**src/rtl/alu_pkg.sv**
```systemverilog
// alu_pkg: flag bit indices, branch condition codes and the condition evaluator
package alu_pkg;
  localparam int FLAG_S = 3;
  localparam int FLAG_Z = 2;
  localparam int FLAG_C = 1;
  localparam int FLAG_V = 0;
  localparam logic [2:0] BR_AL = 3'b000;
  localparam logic [2:0] BR_EQ = 3'b001;
  localparam logic [2:0] BR_NE = 3'b010;
  localparam logic [2:0] BR_LT = 3'b011;
  localparam logic [2:0] BR_GE = 3'b100;
  localparam logic [2:0] BR_CS = 3'b101;
  localparam logic [2:0] BR_CC = 3'b110;
  localparam logic [2:0] BR_VS = 3'b111;
  function automatic logic cond_eval(input logic [2:0] cc, input logic [3:0] f);
    logic lt;
    logic [7:0] t;
    lt = f[FLAG_S] ^ f[FLAG_V];
    t  = {f[FLAG_V], ~f[FLAG_C], f[FLAG_C], ~lt, lt, ~f[FLAG_Z], f[FLAG_Z], 1'b1};
    return t[cc];
  endfunction
endpackage

```
**src/rtl/wb_skid_buffer.sv**
```systemverilog
// wb_skid_buffer: generic 2-entry valid/ready buffer (main + skid register)
module wb_skid_buffer #(
  parameter int W = 8
) (
  input  logic         clk,
  input  logic         rst_n,
  input  logic         in_valid_i,
  output logic         in_ready_o,
  input  logic [W-1:0] in_data_i,
  output logic         out_valid_o,
  input  logic         out_ready_i,
  output logic [W-1:0] out_data_o
);
  logic         main_valid_q, main_valid_d, skid_valid_q, skid_valid_d;
  logic [W-1:0] main_q, main_d, skid_q, skid_d;
  logic         accept, emit, main_load;
  assign in_ready_o  = ~skid_valid_q;
  assign out_valid_o = main_valid_q;
  assign out_data_o  = main_q;
  assign accept      = in_valid_i & in_ready_o;
  assign emit        = main_valid_q & out_ready_i;
  // next state: main refills from skid when it drains, otherwise from the input
  always_comb begin
    main_load    = main_valid_q ? (emit & (skid_valid_q | accept)) : accept;
    main_valid_d = skid_valid_q | accept | (main_valid_q & ~emit);
    skid_valid_d = skid_valid_q ? ~emit : (main_valid_q & accept & ~emit);
    main_d       = main_load ? (skid_valid_q ? skid_q : in_data_i) : main_q;
    skid_d       = (~skid_valid_q & main_valid_q & accept & ~emit) ? in_data_i : skid_q;
  end
  // buffer registers, cleared asynchronously so reset drops any buffered beat
  always_ff @(posedge clk or negedge rst_n) begin
    if (!rst_n) begin
      main_valid_q <= 1'b0;
      skid_valid_q <= 1'b0;
      main_q       <= '0;
      skid_q       <= '0;
    end else begin
      main_valid_q <= main_valid_d;
      skid_valid_q <= skid_valid_d;
      main_q       <= main_d;
      skid_q       <= skid_d;
    end
  end
endmodule

```
**src/rtl/alu_writeback_stage.sv**
```systemverilog
// alu_writeback_stage: ALU result capture, flag commit, branch resolve, skid-buffered writeback (option: WB_STAGE_PERF_CNT_EN)
module alu_writeback_stage
  import alu_pkg::*;
#(
  parameter int DW = 16,
  parameter int AW = 3
`ifdef WB_STAGE_PERF_CNT_EN
  ,
  parameter int CNT_W = 16
`endif
) (
  input  logic             CLK,
  input  logic             RST_N,
  input  logic             IN_VALID,
  output logic             IN_READY,
  input  logic [DW-1:0]    ALU_OUT,
  input  logic [3:0]       FLAG_OUT,
  input  logic             FLAG_WE,
  input  logic [AW-1:0]    RD_ADDR,
  input  logic             RD_WE,
  input  logic             BR_EN,
  input  logic [2:0]       BR_COND,
  output logic             WB_VALID,
  input  logic             WB_READY,
  output logic [DW-1:0]    WB_DATA,
  output logic [AW-1:0]    WB_ADDR,
  output logic             WB_WE,
  output logic             BR_TAKEN,
`ifdef WB_STAGE_PERF_CNT_EN
  output logic [CNT_W-1:0] PERF_OPS,
  output logic [CNT_W-1:0] PERF_BR,
`endif
  output logic [3:0]       FLAGS
);
  localparam int PW = DW + AW + 2;
  logic [3:0]    flags_q, flags_d;
  logic          accept, br_taken;
  logic [PW-1:0] out_payload;
  assign accept   = IN_VALID & IN_READY;
  assign br_taken = BR_EN & cond_eval(BR_COND, flags_q);
  assign FLAGS    = flags_q;
  assign {WB_DATA, WB_ADDR, WB_WE, BR_TAKEN} = out_payload;
  wb_skid_buffer #(.W(PW)) u_skid (
    .clk         (CLK),
    .rst_n       (RST_N),
    .in_valid_i  (IN_VALID),
    .in_ready_o  (IN_READY),
    .in_data_i   ({ALU_OUT, RD_ADDR, RD_WE, br_taken}),
    .out_valid_o (WB_VALID),
    .out_ready_i (WB_READY),
    .out_data_o  (out_payload)
  );
  // flags commit at accept; the branch above sees the pre-update value
  always_comb flags_d = (accept & FLAG_WE) ? FLAG_OUT : flags_q;
  // architectural flag register
  always_ff @(posedge CLK or negedge RST_N) begin
    if (!RST_N) flags_q <= 4'b0000;
    else        flags_q <= flags_d;
  end
`ifdef WB_STAGE_PERF_CNT_EN
  logic [CNT_W-1:0] perf_ops_q, perf_ops_d, perf_br_q, perf_br_d;
  assign PERF_OPS = perf_ops_q;
  assign PERF_BR  = perf_br_q;
  // counters wrap naturally at all-ones
  always_comb begin
    perf_ops_d = accept ? perf_ops_q + 1'b1 : perf_ops_q;
    perf_br_d  = (accept & br_taken) ? perf_br_q + 1'b1 : perf_br_q;
  end
  // accepted-op and taken-branch counters
  always_ff @(posedge CLK or negedge RST_N) begin
    if (!RST_N) begin
      perf_ops_q <= '0;
      perf_br_q  <= '0;
    end else begin
      perf_ops_q <= perf_ops_d;
      perf_br_q  <= perf_br_d;
    end
  end
`endif
endmodule

```
**config.mk**
```make
export PLATFORM = ihp-sg13g2
export DESIGN_NAME = alu_writeback_stage
export DESIGN_NICKNAME = d
export VERILOG_FILES = /design/src/rtl/alu_pkg.sv /design/src/rtl/wb_skid_buffer.sv /design/src/rtl/alu_writeback_stage.sv
export SDC_FILE = /design/constraint.sdc
export NUM_CORES = 1
export LEC_CHECK = 0
export BUFFER_PORTS_ARGS = -buffer_cell sg13g2_buf_2
export CAP_MARGIN = 20
export CORE_MARGIN = 22
export CORE_UTILIZATION = 40
export CTS_BUF_LIST = sg13g2_buf_4 sg13g2_buf_8
export CTS_CLUSTER_DIAMETER = 60
export DETAILED_ROUTE_END_ITERATION = 8
export GPL_TIMING_DRIVEN = 1
export PLACE_DENSITY = 0.64
export SKIP_CTS_REPAIR_TIMING = 1
export SYNTH_ARGS = -nofsm -noshare
export SYNTH_HDL_FRONTEND = slang
export SYNTH_SLANG_ARGS = --single-unit
```
**constraint.sdc**
```tcl
create_clock -name CLK -period 2.2 [get_ports CLK]
set_input_delay 0.44 -clock CLK [delete_from_list [all_inputs] [get_ports CLK]]
set_output_delay 0.44 -clock CLK [all_outputs]
set_load 0.005 [all_outputs]
```
==> results of run 1 <==
[final timing paths]
kind,start,to,slack [ns],cells past startpoint
max,u_skid.skid_valid_q,IN_READY,0.83,3
min,u_skid.skid_q[0],u_skid.skid_q[0],0.29,2
max reg2reg,u_skid.out_valid_o,u_skid.out_data_o[13],0.91,7
min reg2reg,u_skid.skid_q[0],u_skid.skid_q[0],0.29,2
max in group asynchronous,RST_N,u_skid.out_data_o[3],1.21,3
min in group asynchronous,RST_N,u_skid.skid_q[13],0.45,1
[registers in the layout, indices dropped and copies added, names as in the netlist]
name,count
u_skid.out_data_o,21
u_skid.skid_q,21
FLAGS,4
u_skid.out_valid_o,1
u_skid.skid_valid_q,1
[cells by family (layout without fill, tap and decap cells)]
logic type	count (synthesis)	count (layout)
simple gates	56	56
compound gates	53	53
flops	48	48
mux	25	25
buf+inv	17	96
xor+xnor	1	1
[metrics by stage]
| step | setup slack (ns) | power (mW) | instances |
|---|---|---|---|
| 3_5_place_dp | 0.602 | 2.01 | 270 |
| 4_1_cts | 0.794 | 2.34 | 279 |
| 6_report | 0.833 | 2.31 | 279 |
| 3_3_place_gp | 0.672 | 2.00 | 270 |
| 2_1_floorplan | 1.11 | 1.83 | 200 |
| 5_1_grt | 0.708 | 2.42 | 279 |
[power groups by stage]
stage / Sequential (mW) / Clock (mW) / Combinational (mW)
6_report: 1.55 / 0.329 / 0.433
3_5_place_dp: 1.56 / 0 / 0.444
2_1_floorplan: 1.55 / 0 / 0.285
4_1_cts: 1.55 / 0.343 / 0.446
3_3_place_gp: 1.56 / 0 / 0.435
5_1_grt: 1.57 / 0.370 / 0.483
[placed cells by master (no fill, tap or decap), drive strengths merged]
cell type,n
mux2,25
a22oi,3
a221oi,2
dfrbpq,48
and3,1
and2,21
buf,90
a21o,2
nor2,22
o21ai,5
a21oi,41
xor2,1
nor2b,1
nor3,1
nand2,5
nand3,1
inv,6
nand2b,4
[cells in the mapped netlist]
library cell and count:
buf_8 4, buf_16 1, a21o_1 2, and3_1 1
nand3_1 1, nor2_1 1, nand2_1 5, o21ai_1 5
nor3_1 1, and2_1 21, a221oi_1 2, mux2_1 25
dfrbpq_1 48, buf_1 4, inv_1 6, nor2b_1 1
nand2b_1 2, buf_4 2, a22oi_1 3, a21oi_2 21
nor2_2 21, nand2b_2 2, xor2_1 1, a21oi_1 20
[per-layer routing]
layer / share of wire / track usage / vias up / wire, um
Metal1: - / - / 887 / -
Metal2: 0.52 / 0.116 / 670 / 3910
Metal3: 0.48 / 0.0891 / 8 / 3590
Metal4: 0.0058 / 0 / 0 / 44
Metal5: 0 / 0 / - / 0
[worst max-delay path, delay by kind of cell, from the launching register on]
family | cells | cell delay [ns]
flip-flops | 1 | 0.26
buffers and inverters | 3 | 0.44
[cell type report]
| cell class | instances | area [sq um] | area share |
|---|---|---|---|
| flip-flops and latches | 48 | 2350 | 0.485 |
| multi-input cells | 135 | 1640 | 0.338 |
| repair buffers | 81 | 697 | 0.144 |
| clock buffers | 9 | 131 | 0.0269 |
| inverters | 6 | 32.7 | 0.00674 |
==> out/qor.yml, run 1 <==
status:
  status: "complete, no violations"
placement:
  place_area_sq_um: 4720
  place_congestion: 0.529
  portBuffers: 59
  hpwlAfterDp_um: 6100
power_and_ir_drop:
  p_comb_frac: 0.188
  p_int_mw: 1.85
  ir_worst_vdd_v: 0.00341
  power.switching_mw: 0.462
  pwr_density_cell_nw_per_um2: 476
  seqPwrFrac: 0.670
  swShare: 0.200
  p_leak_nw: 354
  clkPwrFrac: 0.142
route:
  vias_per_cell: 5.61
  wl_per_cell_um: 27.0
  routed_wl_um: 7540
  first_pass_iters: 4
  vias: 1565
  ant_nets: 0
  drc_errors: 0
  drtIter0Drc: 73
logic_synthesis:
  ys_seq_area_frac: 0.557
  synth-simple-area-share: 0.130
  ys_ff_latch: 48
  syn_inst: 200
  synth_cell_types: 24
  synth_mux_area_frac: 0.108
  synthesis.nets: 233
  synth_top_area_cell: "dfrbpq_1"
  synthTopCellsByArea: "dfrbpq_1, mux2_1, a21oi_2"
  synth-compound-area-share: 0.147
  syn_avg_cell_area_sq_um: 21.1
  synth_top_area_share: 0.557
  yosys_warnings: 1
  synth_xor_area_frac: 0.00344
  netlist_area_sq_um: 4220
  synth_comb_area_leader: "compound AO/OA/AOI/OAI gates"
setup_path:
  critPathKind: "reg2out"
  crit_slowest_cell: "dfrbpq_1"
  worst-path-max-fanout: 7
  worstPathCellList: "buf_1 > inv_1 > buf_2"
  crit_path_end_kind: "primary output"
  cpPeakStageDelay_ns: 0.26
  start_kind: "register"
  cp.required_ns: 1.76
  crit_arrival_ns: 0.93
clocking:
  clock_latency_ns: 0.23
  cts_buffer_depth: 2
  cts_tree: "done"
  htreeDepth: 3
  cts-root-buf: "buf_4"
  clkSinkCount: 48
  cts.clk_slew.worst_paths_ns: 0.05
  cts_made_buffers: 9
run:
  drv_cap: 0
sta:
  relSlewSlack: 0.907
  grt_setup_unrepaired: "no"
  hold_viol_final: 0
  slew_viol_final: 0
  max_freq_mhz: 732
  period_share: 0.621
  finClkSkew_ns: 0.00423
  period_needed_ns: 1.37
  timing.hold.ws_ns: 0.293
  drv_fanout: 0
  fin_setup_tns_ns: 0
  worst_pin_slew_ns: 0.234
  setup_viol: 0
layout:
  areaGrowthSynthToFinish_pct: 14.9
  fin_nets: 314
  n_antenna_cell: 0
  utilization: 0.482
  drive_gt1_frac: 0.405
  stdcell_area_sq_um: 4850
  fillers: 583
floorplan:
  die_area_sq_um: 21500
  core_area_sq_um: 10000
  die_h_um: 147
  die_x_um: 147
  start_util: 0.420
  io_pins: 60
  taps: 0
  num_rows: 26
grt:
  globalRouteTotalUtil: 0.0506
  grt_max_degree: 9
  grt_overflow_total: 0
  antenna_found_initial: 0
  grt_pass1_wl_um: 11800
  grt_pass1_vias: 1786
worst_hold_path:
  hp-class: "reg2reg"
No activity file was read; power rests on OpenSTA's default activity.
==> run 2: changes to the inputs <==
- clock period: 2.2 -> 1.38 ns (I/O delays scaled with it)
==> out/qor.yml, run 2 (synthesis gave the netlist of run 1 again) <==
sta:
  hold_viol_final: 0
  relSlewSlack: 0.909
  timing.hold.ws_ns: 0.203
  period_needed_ns: 1.20
  drv_fanout: 0
  period_share: 0.872
  fin_setup_tns_ns: 0
  worst_slack_ns: 0.177
  worst_pin_slew_ns: 0.228
  grt_setup_unrepaired: "no"
  slew_viol_final: 0
  max_freq_mhz: 831
  finClkSkew_ns: 0.00393
  setup_viol: 0
placement:
  pre_cts_ws_ns: 0.187
  portBuffers: 59
  place_area_sq_um: 4760
  place_congestion: 0.525
  dp_cells: 272
  hpwlAfterDp_um: 5770
layout:
  stdcell_area_sq_um: 4890
  drive_gt1_frac: 0.423
  final_common_cell: "buf_2"
  layout_common_cells: "buf_2, dfrbpq_1, mux2_1"
  utilization: 0.487
  areaGrowthSynthToFinish_pct: 16.0
  n_antenna_cell: 0
  finalNonFillerCells: 281
  fin_nets: 316
route:
  routed_wl_um: 7360
  first_pass_iters: 4
  vias_per_cell: 5.61
  wl_per_cell_um: 26.2
  vias: 1577
  ant_nets: 0
  drc_errors: 0
  drtIter0Drc: 38
setup_path:
  critPathKind: "reg2out"
  crit_path_end_kind: "primary output"
  cp.required_ns: 1.10
  worst-path-max-fanout: 8
  crit_arrival_ns: 0.93
  start_kind: "register"
power_and_ir_drop:
  p_leak_nw: 348
  ir_worst_vdd_v: 0.00363
  total_power_mw: 3.70
  pwr_density_cell_nw_per_um2: 756
floorplan:
  io_pins: 60
  core_area_sq_um: 10000
  taps: 0
  num_rows: 26
  die_h_um: 147
  die_area_sq_um: 21500
  start_util: 0.420
  die_x_um: 147
clocking:
  htreeDepth: 3
  cts-root-buf: "buf_4"
  cts_buffer_depth: 2
  cts_made_buffers: 9
  clock_latency_ns: 0.23
  cts.clk_slew.worst_paths_ns: 0.05
  cts_tree: "done"
  clkSinkCount: 48
grt:
  grt_pass1_vias: 1789
  globalRouteTotalUtil: 0.0492
  antenna_found_initial: 0
  grt_pass1_wl_um: 11400
  grt_max_degree: 9
  grt_overflow_total: 0
run:
  drv_cap: 0
worst_hold_path:
  hp-class: "in2reg"
status:
  status: "complete, no violations"
## run 2: cell types whose count changed in the layout (fill, tap and decap cells not counted)
cell   before  now
buf_8       0    1
buf_4       9   10
buf_1      21   17
buf_2      60   64
## run 2: final timing paths
check	end	depth (start not counted)	from	slack [ns]
max	IN_READY	3	u_skid.skid_valid_q	0.18
min	u_skid.skid_valid_q	2	WB_READY	0.20
max reg2reg	u_skid.skid_q[7]	4	u_skid.out_valid_o	0.32
min reg2reg	u_skid.skid_q[0]	2	u_skid.skid_q[0]	0.29
max in group asynchronous	u_skid.skid_q[11]	2	RST_N	0.80
min in group asynchronous	u_skid.out_data_o[16]	2	RST_N	0.38
## run 2: routing by layer
layer,vias to the layer above,track usage,routed length (um)
Metal1,888,-,-
Metal2,685,0.115,3750
Metal3,4,0.0854,3590
Metal4,0,0,13
Metal5,-,0,0
## run 2: cell type report
class | instances | area, sq um
clock buffers | 9 | 131
flip-flops and latches | 48 | 2350
fillers | 597 | 5150
repair buffers | 83 | 742
multi-input cells | 135 | 1640
inverters | 6 | 32.7
## run 2: critical path: stages, from the launching register on
cell and delay, ns:
dfrbpq_1 0.27, inv_1 0.16, buf_2 0.16, buf_2 0.10
## run 2: report_power, final
group          switching, mW  internal [mW]  total [mW]
Combinational          0.306          0.394       0.700
Clock                  0.292          0.240       0.532
Sequential             0.143           2.32        2.47
==> run 3: changes to the inputs <==
- MAX_ROUTING_LAYER: not set -> Metal4
==> out/qor.yml, run 3 (synthesis gave the netlist of run 1 again) <==
layout:
  final_common_cell: "buf_2"
  drive_gt1_frac: 0.423
  layout_common_cells: "buf_2, dfrbpq_1, mux2_1"
  stdcell_area_sq_um: 4890
  n_antenna_cell: 0
  areaGrowthSynthToFinish_pct: 16.0
  fin_nets: 316
  finalNonFillerCells: 281
sta:
  fin_setup_tns_ns: 0
  hold_viol_final: 0
  grt_setup_unrepaired: "no"
  worst_pin_slew_ns: 0.231
  max_freq_mhz: 832
  slew_viol_final: 0
  drv_fanout: 0
  finClkSkew_ns: 0.00454
  worst_slack_ns: 0.178
  relSlewSlack: 0.908
  setup_viol: 0
  period_needed_ns: 1.20
  period_share: 0.871
setup_path:
  r2r_cells: 6
  rrSetupSlack_ns: 0.32
  start_kind: "register"
  crit_path_end_kind: "primary output"
  r2r-start: "u_skid.skid_valid_q"
  worstPathCellList: "inv_1 > buf_2 > buf_2"
  crit_slowest_cell: "dfrbpq_1"
  cpPeakStageDelay_ns: 0.27
  cp_common_cell: "buf_2"
  critPathKind: "reg2out"
  cp.required_ns: 1.10
  crit_arrival_ns: 0.93
  r2r-end: "u_skid.out_data_o[8]"
  worst-path-max-fanout: 8
clocking:
  htreeDepth: 3
  cts.clk_slew.worst_paths_ns: 0.05
  clkSinkCount: 48
  cts_buffer_depth: 2
  cts_tree: "done"
  clock_latency_ns: 0.23
  cts-root-buf: "buf_4"
  cts_made_buffers: 9
route:
  vias: 1575
  wl_per_cell_um: 26.1
  wl_metal4_um: 10
  dr_wl_metal3_um: 3590
  first_pass_iters: 4
  routed_wl_um: 7340
  vias_per_cell: 5.60
  drtIter0Drc: 44
  drc_errors: 0
  ant_nets: 0
  metal2Wirelength_um: 3740
power_and_ir_drop:
  total_power_mw: 3.70
  p_leak_nw: 348
  pwr_density_cell_nw_per_um2: 755
  ir_worst_vdd_v: 0.00364
floorplan:
  die_h_um: 147
  start_util: 0.420
  io_pins: 60
  die_x_um: 147
  num_rows: 26
  die_area_sq_um: 21500
  core_area_sq_um: 10000
  taps: 0
grt:
  grt_max_degree: 9
  antenna_found_initial: 0
  globalRouteTotalUtil: 0.0683
  grt_pass1_wl_um: 11400
  grt_pass1_vias: 1803
  grt_overflow_total: 0
worst_hold_path:
  hold_path.startpoint: "WB_READY"
  hold_depth: 2
  hp-class: "in2reg"
  min_to: "u_skid.skid_valid_q"
placement:
  portBuffers: 59
  place_area_sq_um: 4760
  hpwlAfterDp_um: 5770
  place_congestion: 0.651
  dp_cells: 272
  pre_cts_ws_ns: 0.187
run:
  drv_cap: 0
status:
  status: "complete, no violations"
==> run 3: cell counts in the layout (fill, tap and decap cells not counted) <==
No cell type changed its count.
==> run 3: power breakdown <==
group	internal (mW)	switching, mW
Combinational	0.394	0.306
Clock	0.240	0.290
Sequential	2.32	0.142
Total	2.96	0.738
==> run 3: critical path, delay by kind of cell, from the launching register on <==
family / cells / cell delay [ns]
buffers and inverters: 3 / 0.42
flip-flops: 1 / 0.27
==> run 3: metrics by stage <==
stage	hold WS [ns]	utilization
2_1_floorplan	0.262	-
3_3_place_gp	0.284	0.474
3_5_place_dp	0.290	0.474
4_1_cts	0.196	0.487
5_1_grt	0.187	0.487
6_report	0.205	0.487
==> run 3: final cells by class <==
type                    count  area, sq um
inverters                   6         32.7
multi-input cells         135         1640
flip-flops and latches     48         2350
fillers                   597         5150
repair buffers             83          742
clock buffers               9          131
==> run 3: layer usage <==
| layer | up-vias | track usage | share of wire |
|---|---|---|---|
| Metal1 | 888 | - | - |
| Metal2 | 683 | 0.113 | 0.51 |
| Metal3 | 4 | 0.0859 | 0.49 |
| Metal4 | 0 | 0 | 0.0014 |
| Metal5 | - | - | 0 |
==> run 3: worst max-delay path by stage <==
stage / startpoint / endpoint / slack [ns]
global placement: WB_READY / u_skid.skid_q[18] / 0.21
finish: u_skid.skid_valid_q / IN_READY / 0.18
CTS: u_skid.skid_valid_q / IN_READY / 0.15
global route: u_skid.skid_valid_q / IN_READY / 0.07
detailed placement: WB_READY / u_skid.skid_q[7] / 0.19
floorplan: WB_READY / u_skid.out_data_o[12] / 0.46
